<file path="src/rtl/shift_add_mul.sv">
// 16x16 unsigned sequential multiplier: one shift-add step per cycle, fixed 16-step latency,
// valid/ready handshake on both the operand and product sides.
module shift_add_mul (
  input  logic        clk,
  input  logic        rst,
  input  logic        in_valid,
  output logic        in_ready,
  input  logic [15:0] op_a,
  input  logic [15:0] op_b,
  output logic        out_valid,
  input  logic        out_ready,
  output logic [31:0] product,
  output logic        busy
);

  typedef enum logic [1:0] {
    IDLE,
    RUN,
    DONE
  } state_e;

  state_e      state_q, state_d;
  logic [15:0] mcand_q, mcand_d;
  logic [15:0] hi_q, hi_d;
  logic [15:0] lo_q, lo_d;
  logic [4:0]  count_q, count_d;
  logic [16:0] sum;

  // The carry of the add is kept as bit 16 and shifted into hi, so no product bit is lost.
  always_comb begin
    if (lo_q[0]) begin
      sum = {1'b0, hi_q} + {1'b0, mcand_q};
    end else begin
      sum = {1'b0, hi_q};
    end
  end

  always_comb begin
    state_d = state_q;
    mcand_d = mcand_q;
    hi_d    = hi_q;
    lo_d    = lo_q;
    count_d = count_q;
    unique case (state_q)
      IDLE: begin
        if (in_valid) begin
          mcand_d = op_a;
          lo_d    = op_b;
          hi_d    = '0;
          count_d = '0;
          state_d = RUN;
        end
      end
      RUN: begin
        hi_d    = sum[16:1];
        lo_d    = {sum[0], lo_q[15:1]};
        count_d = count_q + 5'd1;
        if (count_q == 5'd15) begin
          state_d = DONE;
        end
      end
      DONE: begin
        if (out_ready) begin
          state_d = IDLE;
        end
      end
      default: state_d = IDLE;
    endcase
  end

  always_ff @(posedge clk) begin
    if (rst) begin
      state_q <= IDLE;
      mcand_q <= '0;
      hi_q    <= '0;
      lo_q    <= '0;
      count_q <= '0;
    end else begin
      state_q <= state_d;
      mcand_q <= mcand_d;
      hi_q    <= hi_d;
      lo_q    <= lo_d;
      count_q <= count_d;
    end
  end

  assign in_ready  = (state_q == IDLE);
  assign out_valid = (state_q == DONE);
  assign busy      = (state_q != IDLE);
  assign product   = {hi_q, lo_q};

endmodule

</file>
<file path="config.mk">
export PLATFORM = ihp-sg13g2
export DESIGN_NAME = shift_add_mul
export DESIGN_NICKNAME = d
export VERILOG_FILES = /design/src/rtl/shift_add_mul.sv
export SDC_FILE = /design/constraint.sdc
export NUM_CORES = 1
export LEC_CHECK = 0
export BUFFER_PORTS_ARGS = -buffer_cell sg13g2_buf_2
export CAP_MARGIN = 15
export CORE_MARGIN = 25
export CORE_UTILIZATION = 56
export DETAILED_ROUTE_END_ITERATION = 7
export PLACE_DENSITY = 0.82
export SYNTH_ARGS = -nofsm -noshare
export SYNTH_HDL_FRONTEND = slang
export SYNTH_SLANG_ARGS = --single-unit
export TNS_END_PERCENT = 30
</file>
<file path="constraint.sdc">
create_clock -name clk -period 2.16 [get_ports clk]
set_clock_uncertainty 0.15 [all_clocks]
set_input_delay 0.108 -clock clk [delete_from_list [all_inputs] [get_ports clk]]
set_output_delay 0.108 -clock clk [all_outputs]
set_load 0.03 [all_outputs]
</file>
<file path="ihp-sg13g2_excerpts/config.mk">
# Excerpt of ihp-sg13g2/config.mk
# The design's config.mk overrides what is set with ?=.
export DONT_USE_CELLS += \
sg13g2_lgcp_1 \
sg13g2_sighold \
sg13g2_slgcp_1 \
sg13g2_dfrbp_2
export CORE_MARGIN ?= 17.5
export PLACE_DENSITY ?= 0.65
export MIN_ROUTING_LAYER    ?= Metal2
export MAX_ROUTING_LAYER    ?= Metal5
</file>
<file path="ihp-sg13g2_excerpts/tech.lef">
# Excerpt of ihp-sg13g2/lef/sg13g2_tech.lef
LAYER Metal1
  TYPE ROUTING ;
  DIRECTION HORIZONTAL ;
  PITCH 0.42 ;
  WIDTH 0.16 ;
END Metal1
LAYER Metal2
  TYPE ROUTING ;
  DIRECTION VERTICAL ;
  PITCH 0.48 ;
  WIDTH 0.20 ;
END Metal2
LAYER Metal3
  TYPE ROUTING ;
  DIRECTION HORIZONTAL ;
  PITCH 0.42 ;
  WIDTH 0.20 ;
END Metal3
LAYER Metal4
  TYPE ROUTING ;
  DIRECTION VERTICAL ;
  PITCH 0.48 ;
  WIDTH 0.20 ;
END Metal4
LAYER Metal5
  TYPE ROUTING ;
  DIRECTION HORIZONTAL ;
  PITCH 0.42 ;
  WIDTH 0.20 ;
END Metal5
# Excerpt of ihp-sg13g2/lef/sg13g2_stdcell.lef
SITE CoreSite
  CLASS CORE ;
  SIZE 0.48 BY 3.78 ;
END CoreSite
</file>
<file path="ihp-sg13g2_excerpts/setRC.tcl">
# Excerpt of ihp-sg13g2/setRC.tcl
# Resistance in kohm and capacitance in pF, per um of wire. Final timing uses extracted values instead.
set_layer_rc -layer Metal2 -resistance 2.53519E-03 -capacitance 1.69121E-04
set_layer_rc -layer Metal3 -resistance 1.54329E-03 -capacitance 1.82832E-04
set_layer_rc -layer Metal4 -resistance 6.31424E-04 -capacitance 1.66454E-04
set_layer_rc -layer Metal5 -resistance 6.84051E-04 -capacitance 8.57431E-05
set_wire_rc -signal -resistance 2.07259E-03 -capacitance 1.73072E-04
set_wire_rc -clock -resistance 2.48603E-03 -capacitance 1.44812E-04
</file>
<file path="ihp-sg13g2_excerpts/cells.lib">
/* An excerpt, not the whole library; the values are those that the flow read. Cells: for some kinds
   of gate, the type with the most total area after synthesis (run 1). Some cells of the worst setup
   path after layout (run 1) are included. Some of that path's arcs have their delay table, with
   only the index points near the path's slews and loads. Where several tables fit an arc's edges,
   the slowest sets its delay; tables that set no delay on this path are left out. Other cells,
   attributes and tables are omitted. */
/* ihp-sg13g2/lib/sg13g2_stdcell_typ_1p20V_25C.lib */
library (sg13g2_stdcell_typ_1p20V_25C) {
  delay_model : table_lookup;
  capacitive_load_unit (1,pf);
  leakage_power_unit : "1pW";
  time_unit : "1ns";
  voltage_unit : "1V";
  nom_temperature : 25;
  nom_voltage : 1.2;
  operating_conditions (sg13g2_stdcell_typ_1p20V_25C) {
    process : 1;
    temperature : 25;
    voltage : 1.2;
  }
  lu_table_template (TIMING_DELAY_7x7ds1) {
    variable_1 : input_net_transition;
    variable_2 : total_output_net_capacitance;
  }
  cell (sg13g2_a21oi_1) {
    area : 9.072;
    cell_leakage_power : 114.477;
    pin (Y) {
      direction : "output";
      function : "!((A1*A2)+B1)";
      max_capacitance : 0.3;
    }
    pin (A1) {
      direction : "input";
      capacitance : 0.00301392;
    }
    pin (A2) {
      direction : "input";
      capacitance : 0.00304949;
    }
    pin (B1) {
      direction : "input";
      capacitance : 0.00287829;
    }
  }
  cell (sg13g2_a22oi_1) {
    area : 10.8486;
    pin (Y) {
      direction : "output";
      function : "!((A1*A2)+(B1*B2))";
      max_capacitance : 0.3;
      timing () {
        related_pin : "A1";
        timing_sense : negative_unate;
        timing_type : combinational;
        when : "(A2 * B1)";
        cell_fall (TIMING_DELAY_7x7ds1) {
          index_1 ("0.0966, 0.174, 0.3294");
          index_2 ("0.001, 0.0234");
          values ( \
            "0.0760862, 0.181709", \
            "0.0964667, 0.219119", \
            "0.125164, 0.278817" \
          );
        }
      }
    }
    pin (A1) {
      direction : "input";
      capacitance : 0.00310361;
    }
    pin (A2) {
      direction : "input";
      capacitance : 0.00309569;
    }
    pin (B1) {
      direction : "input";
      capacitance : 0.00303787;
    }
    pin (B2) {
      direction : "input";
      capacitance : 0.00301539;
    }
  }
  cell (sg13g2_dfrbpq_1) {
    area : 48.9888;
    cell_leakage_power : 510.516;
    pin (Q) {
      direction : "output";
      function : "IQ";
      max_capacitance : 0.3;
      timing () {
        related_pin : "CLK";
        timing_sense : non_unate;
        timing_type : rising_edge;
        cell_rise (TIMING_DELAY_7x7ds1) {
          index_1 ("0.0186, 0.0966");
          index_2 ("0.001, 0.0234, 0.039");
          values ( \
            "0.156312, 0.221556, 0.264872", \
            "0.193883, 0.259702, 0.303134" \
          );
        }
      }
    }
    pin (CLK) {
      direction : "input";
      capacitance : 0.00276968;
    }
    pin (D) {
      direction : "input";
      capacitance : 0.00141962;
    }
    pin (RESET_B) {
      direction : "input";
      capacitance : 0.00508666;
    }
    ff (IQ,IQN) {
      clear : "RESET_B'";
      clocked_on : "CLK";
      next_state : "D";
    }
  }
  cell (sg13g2_mux2_1) {
    area : 18.144;
    pin (X) {
      direction : "output";
      function : "(!S*A0)+(S*A1)";
      max_capacitance : 0.3;
      timing () {
        related_pin : "S";
        timing_sense : positive_unate;
        timing_type : combinational;
        when : "(!A0 * A1)";
        cell_fall (TIMING_DELAY_7x7ds1) {
          index_1 ("0.0186, 0.0966");
          index_2 ("0.001, 0.0234, 0.039");
          values ( \
            "0.108231, 0.174103, 0.210186", \
            "0.13872, 0.20482, 0.241274" \
          );
        }
      }
    }
    pin (A0) {
      direction : "input";
      capacitance : 0.00278055;
    }
    pin (A1) {
      direction : "input";
      capacitance : 0.00288461;
    }
    pin (S) {
      direction : "input";
      capacitance : 0.00505031;
    }
  }
  cell (sg13g2_nand2_1) {
    area : 7.2576;
    cell_leakage_power : 81.2456;
    pin (Y) {
      direction : "output";
      function : "!(A*B)";
      max_capacitance : 0.3;
    }
    pin (A) {
      direction : "input";
      capacitance : 0.00288593;
    }
    pin (B) {
      direction : "input";
      capacitance : 0.00297812;
    }
  }
  cell (sg13g2_nor2_1) {
    area : 7.2576;
    cell_leakage_power : 82.9235;
    pin (Y) {
      direction : "output";
      function : "!(A+B)";
      max_capacitance : 0.3;
    }
    pin (A) {
      direction : "input";
      capacitance : 0.00304068;
    }
    pin (B) {
      direction : "input";
      capacitance : 0.00291906;
    }
  }
  cell (sg13g2_nor3_2) {
    area : 16.3296;
    pin (Y) {
      direction : "output";
      function : "!(A+B+C)";
      max_capacitance : 0.6;
      timing () {
        related_pin : "B";
        timing_sense : negative_unate;
        timing_type : combinational;
        cell_fall (TIMING_DELAY_7x7ds1) {
          index_1 ("0.0966, 0.174, 0.3294");
          index_2 ("0.001, 0.0468, 0.078");
          values ( \
            "0.0530125, 0.125909, 0.163097", \
            "0.0680966, 0.161696, 0.204908", \
            "0.0881933, 0.215769, 0.270692" \
          );
        }
      }
    }
    pin (A) {
      direction : "input";
      capacitance : 0.00575969;
    }
    pin (B) {
      direction : "input";
      capacitance : 0.0057518;
    }
    pin (C) {
      direction : "input";
      capacitance : 0.00557185;
    }
  }
}
</file>
The excerpt's cells in the synthesized netlist (run 1)
cells by type
  cell type         number  area of all instances (um^2)
  dfrbpq_1          55      2,694.4
  nand2_1           95      689.5
  a21oi_1           61      553.4
  nor2_1            54      391.9
  a22oi_1           11      119.3
  mux2_1            1       18.1
  nor3_2            1       16.3
  other types (27)  148     1,576.7
  all cells         426     6,059.7

Cell delays on the worst setup path of the routed design (run 1)
Extracted parasitics: loads include the wires, and delays are computed at the effective capacitance, not at the whole load.

start of the path
  path kind = reg2reg
  launch clock arrival = 0.2270 ns

arcs
  cell type  pins      transitions   input wire delay (ns)  input slew (ns)  load capacitance (pF)  cell delay (ns)
  dfrbpq_1   CLK to Q  rise to rise  0.0000                 0.0508           0.0272                 0.2479
  a22oi_1    A1 to Y   rise to fall  0.0002                 0.1163           0.0099                 0.1251
  o21ai_1    A2 to Y   fall to rise  0.0001                 0.0961           0.0166                 0.2016
  a21oi_2    A1 to Y   rise to fall  0.0002                 0.1953           0.0138                 0.1219
  a221oi_1   B2 to Y   fall to rise  0.0002                 0.0842           0.0089                 0.2024
  a221oi_1   B1 to Y   rise to fall  0.0001                 0.1752           0.0031                 0.1091
  buf_2      A to X    fall to fall  0.0000                 0.0853           0.0248                 0.1244
  a221oi_1   A2 to Y   fall to rise  0.0004                 0.0510           0.0078                 0.1918
  nor3_2     B to Y    rise to fall  0.0001                 0.1622           0.0152                 0.0937
  mux2_1     S to X    fall to fall  0.0002                 0.0610           0.0066                 0.1412
  xnor2_1    B to Y    fall to fall  0.0000                 0.0443           0.0045                 0.0968
  o21ai_1    A2 to Y   fall to rise  0.0000                 0.0496           0.0021                 0.0779

at the end point
  data arrival time = 1.9622 ns
  required time = 2.1104 ns
  path slack = 0.1482 ns

==> results of run 1 <==
==> metrics by stage <==
step | util | area (um^2) | hold slack, ps | power, mW
floorplan | - | 6450 | 63.8 | 1.59
CTS | 0.738 | 7770 | 2.99 | 2.08
finish | 0.740 | 7800 | 14.7 | 2.07
global route | 0.740 | 7800 | 20.3 | 2.15
global placement | 0.675 | 7110 | 129 | 1.67
detailed placement | 0.675 | 7110 | 134 | 1.67
==> critical path, cell delays in order (launching register included) <==
cell and delay [ps]:
dfrbpq_1 250, a22oi_1 130, o21ai_1 200, a21oi_2 120, a221oi_1 200, a221oi_1 110, buf_2 120, a221oi_1 190
nor3_2 90, mux2_1 140, xnor2_1 100, o21ai_1 80
==> repair_timing <==
item / 4_1_cts / 5_1_grt
hold endpoints to repair: 32 / 0
hold buffers: 32 / 0
endpoints found under the setup margin: 0 / 4
setup buffers: 0 / 3
==> sequential cells by signal (all words and copies together), names as in the netlist <==
name and flops:
state_q 2, lo_q 16, hi_q 16, count_q 5, mcand_q 16
==> final timing paths <==
path	from	endpoint	depth (start not counted)	slack [ps]
setup / recovery	hi_q[0]	hi_q[14]	11	150
hold / removal	op_b[11]	lo_q[11]	5	10
setup reg to reg	hi_q[0]	hi_q[14]	11	150
hold reg to reg	count_q[4]	count_q[4]	2	160
==> kinds of logic after synthesis <==
| logic type | after synthesis | synth area share |
|---|---|---|
| AND/OR/NAND/NOR | 202 | 0.271 |
| AO/OA/AOI/OAI | 107 | 0.176 |
| flip-flops | 55 | 0.445 |
| buffers and inverters | 33 | 0.0395 |
| XOR/XNOR | 27 | 0.0647 |
| multiplexers | 1 | 0.00299 |
| other | 1 | 0.00120 |
==> power by group <==
group,total [mW],switching [mW],internal [mW]
Sequential,1.45,0.0300,1.42
Combinational,0.243,0.139,0.104
Clock,0.371,0.216,0.155
==> metal layers <==
layer	up-vias	track usage	wire length, um
Metal5	-	0	0
Metal3	93	0.109	5400
Metal4	0	0.000192	507
Metal1	1788	-	-
Metal2	1495	0.222	7730
==> layout make-up <==
class	instances	share of cell area
Clock inverter	1	0.000698
Timing Repair Buffer	132	0.177
Inverter	13	0.00908
Tie cell	55	0.0512
Clock buffer	9	0.0168
Multi-Input combinational cell	337	0.400
Sequential cell	55	0.346
==> synthesized netlist by cell type <==
master | instances | area share
or4_1 | 1 | 0.0024
nand3b_1 | 2 | 0.0042
a221oi_1 | 10 | 0.024
a22oi_1 | 11 | 0.020
nand2_1 | 95 | 0.11
nor2b_1 | 3 | 0.0045
nand3_1 | 5 | 0.0075
buf_4 | 1 | 0.0024
tiehi | 1 | 0.0012
mux2_1 | 1 | 0.0030
or2_2 | 1 | 0.0018
buf_1 | 18 | 0.022
and3_1 | 2 | 0.0042
and4_1 | 3 | 0.0072
or3_1 | 1 | 0.0021
inv_1 | 13 | 0.012
o21ai_1 | 20 | 0.030
dfrbpq_1 | 55 | 0.44
and2_1 | 8 | 0.012
a21oi_2 | 1 | 0.0024
nand2b_2 | 1 | 0.0024
nor2_1 | 54 | 0.065
nand4_1 | 7 | 0.013
nand2b_1 | 3 | 0.0045
a21oi_1 | 61 | 0.091
nor3_2 | 1 | 0.0027
xor2_1 | 11 | 0.026
nor3_1 | 9 | 0.013
xnor2_1 | 16 | 0.038
nor2_2 | 1 | 0.0018
buf_8 | 1 | 0.0039
or2_1 | 4 | 0.0060
nor4_2 | 1 | 0.0036
a21o_1 | 4 | 0.0084
==> results_dict.tcl, run 1 <==
set metrics [dict create \
    status "finished, final reports clean" \
    crit_path_max_fanout 6 \
    fmax_ghz 0.497 \
    top_level_ports 71 \
    crit_path_start_kind "register" \
    grt_usage 0.0794 \
    drv_fanout 0 \
    yosysSeqAreaShare 0.445 \
    timing.final.crit_period_ps 2010 \
    peakVddDrop_mv 3.95 \
    grt_pass1_wl_mm 21.7 \
    dp_slack_ps 75.0 \
    hold_viol_final 0 \
    wl_per_cell_um 22.6 \
    dr.pass1.iters 4 \
    route.detailed.drc 0 \
    setup_viol 0 \
    h-tree-depth 3 \
    num_rows 27 \
    numCtsBuffers 9 \
    drv_slew 0 \
    cts-root-buf "buf_4" \
    rsz0062_at_grt "no" \
    clockBufferDepth 2 \
    crit_type "reg2reg" \
    gp_congestion 0.505 \
    seq_area_um2 2690 \
    grt_antenna_before_repair 0 \
    postRouteAntennaNets 0 \
    avgSynthCellArea_um2 14.2 \
    p_leak_nw 209 \
    viasPerCell 5.61 \
    drive_gt1_frac 0.143 \
    die_w_um 154 \
    cp.required_ps 2110 \
    hold_class "in2reg" \
    p_per_area_nw_per_um2 265 \
    yosys_warnings 1 \
    worst_pin_slew_ps 346 \
    synth_cell_types 34 \
    fin_cells 602 \
    routed_wl_mm 13.6 \
    cts.sinks 55 \
    netlist_instances 426 \
    dp_hpwl_mm 10.5 \
    cts_tree "built" \
    fp.dieH_um 154 \
    grt-ovfl-total 0 \
    clock_latency_ps 230 \
    dp_cells 557 \
    n_tap_cell 0 \
    ctsResizeCount 0 \
    grt_pass1_vias 3369 \
    antenna_cells 0 \
    netlist_area_um2 6060 \
    start_util 0.575 \
    arrival_ps 1960 \
    slew_headroom 0.862 \
    fin_tns_setup_ps 0 \
    crit_path_end_kind "register" \
    most-common-layout-cells "95 x nand2_1, 71 x buf_2, 61 x a21oi_1" \
    layout-area-overhead-vs-synth_pct 28.7 \
    grt_max_degree 9 \
    dieArea_um2 23700 \
    clk_pin_slew_ps 50 \
    cap_violations 0 \
    synth_seq_cells 55 \
    final_nets 639 \
    fill_cells 507 \
    period_share 0.931 \
    routed-via-count 3376 \
    layout_commonest_cell "nand2_1" \
    core_area_um2 10500 \
    multiInputGateArea_um2 3120 \
    layout_setup_ws_ps 148 \
    drt_iter0_drc 250 \
    io_buffers 70 \
]
No activity file was read; power rests on OpenSTA's default activity.
==> run 2, diff against run 1 <==
SETUP_SLACK_MARGIN = 0.15   (was default)
==> run 2 against run 1 <==
  * Largest cell class unchanged
  * Critical path depth is the same
  * Count of clock-buffer cells in the layout is the same
  * Largest power group unchanged
  * Critical endpoint unchanged
  * Final area grew 2.0%
  * Fmax grew 1.3%
  * Cell count grew 3.2%
  * Utilization grew 1.4 points
==> results_dict.tcl, run 2 (synthesized netlist as in run 1, its figures left out) <==
set metrics [dict create \
    route.detailed.drc 0 \
    postRouteAntennaNets 0 \
    final_nets 658 \
    grt_pass1_wl_mm 21.8 \
    finalHoldWorstSlack_ps 14.1 \
    drv_fanout 0 \
    viasPerCell 5.54 \
    start_util 0.575 \
    grt_max_degree 9 \
    layout_setup_ws_ps 174 \
    combPwrFrac 0.119 \
    worst_pin_slew_ps 382 \
    rsz0062_at_grt "yes" \
    die_w_um 154 \
    metal4_length_um 449 \
    fill_cells 494 \
    most-common-layout-cells "95 x nand2_1, 71 x buf_2, 60 x a21oi_1" \
    wl_metal2_mm 7.99 \
    clockBufferDepth 2 \
    cts.sinks 55 \
    period_share 0.919 \
    grt-ovfl-total 0 \
    wl_metal3_mm 5.46 \
    arrival_ps 1940 \
    dr.pass1.iters 4 \
    fp.dieH_um 154 \
    cts-root-buf "buf_4" \
    gp_congestion 0.505 \
    p_leak_nw 203 \
    num_rows 27 \
    layout_commonest_cell "nand2_1" \
    cts_tree "built" \
    io_buffers 70 \
    cp.required_ps 2110 \
    drv_slew 0 \
    routed_wl_mm 13.9 \
    layout-area-overhead-vs-synth_pct 31.2 \
    peakVddDrop_mv 3.86 \
    routed-via-count 3443 \
    top_level_ports 71 \
    hold_class "in2reg" \
    fin_tns_setup_ps 0 \
    setup_viol 0 \
    dp_slack_ps 75.0 \
    dieArea_um2 23700 \
    crit_path_start_kind "register" \
    slew_headroom 0.848 \
    crit_path_end_kind "register" \
    timing.final.crit_period_ps 1990 \
    crit_type "reg2reg" \
    status "finished, final reports clean" \
    min_path_cells 5 \
    clk_pin_slew_ps 50 \
    p_sw_mw 0.387 \
    numCtsBuffers 9 \
    p_sw_frac 0.187 \
    drt_iter0_drc 231 \
    crit_path_max_fanout 7 \
    hold_viol_final 0 \
    fmax_ghz 0.504 \
    core_area_um2 10500 \
    p_per_area_nw_per_um2 260 \
    wl_per_cell_um 22.4 \
    grt_antenna_before_repair 0 \
    dp_hpwl_mm 10.5 \
    p_int_mw 1.68 \
    reg_top3 "hi_q: 16 flops, lo_q: 16 flops, mcand_q: 16 flops" \
    n_tap_cell 0 \
    clock_latency_ps 230 \
    cap_violations 0 \
    grt_pass1_vias 3379 \
    h-tree-depth 3 \
    drive_gt1_frac 0.148 \
    antenna_cells 0 \
    grt_usage 0.0797 \
    reg2regPathDepth 11 \
    p_seq_frac 0.702 \
    p_clk_frac 0.180 \
]
run 2: cell types whose count changed in the layout (fill, tap and decap cells not counted):
cell	previous run	this run
buf_1	29	48
dfrbpq_1	55	50
dfrbpq_2	0	5
a21oi_1	61	60
a21oi_2	1	2
run 2: layer usage:
layer | share of wire | global-route usage
Metal3 | 0.39 | 0.110
Metal4 | 0.032 | 0.000192
Metal2 | 0.57 | 0.223
Metal5 | 0 | 0
run 2: layout make-up:
cell class                 count  area (um^2)  share of cell area
inverter                      13         70.8             0.00890
clock inverter                 1         5.44            0.000685
timing repair buffer         151         1520               0.191
clock buffer                   9          131              0.0164
tie                           55          399              0.0502
multi-input combinational    337         3120               0.393
sequential                    55         2700               0.340
run 2: worst paths after layout:
check                to  slack (ps)  startpoint
min            lo_q[11]          10    op_b[11]
min reg2reg  count_q[4]         160  count_q[4]
max reg2reg    hi_q[14]         170     hi_q[1]
max            hi_q[14]         170     hi_q[1]
run 2: repair_timing:
action                                 in CTS  in global routing
gates cloned                                0                  0
hold buffers                               32                  0
pin swaps                                   2                 21
endpoints found under the hold margin      32                  0
setup buffers                               3                 19
resized for setup                           0                  7
setup endpoints to repair                   2                  7
run 2: per-stage QoR:
step	cell area (um^2)	utilization	power, mW	instances
detailed placement	7110	0.675	1.67	557
finish	7950	0.755	2.07	621
global placement	7110	0.675	1.67	557
floorplan	6450	-	1.59	480
CTS	7790	0.740	2.08	602
global route	7950	0.755	2.15	621
run 2: critical path, cell delays in order, from the launching register on:
cell and delay [ps]:
dfrbpq_2 220, a22oi_1 130, o21ai_1 130, buf_1 100, a21oi_1 70, a221oi_1 60, a221oi_1 280, a221oi_1 170
nor3_2 170, mux2_1 200, xnor2_1 100, o21ai_1 80
run 2: power by group through the flow:
stage	clock (mW)	sequential (mW)	combinational, mW
6_report	0.372	1.45	0.246
5_1_grt	0.422	1.45	0.273
4_1_cts	0.385	1.45	0.240
3_5_place_dp	0	1.47	0.204
3_3_place_gp	0	1.47	0.198
2_1_floorplan	0	1.48	0.114
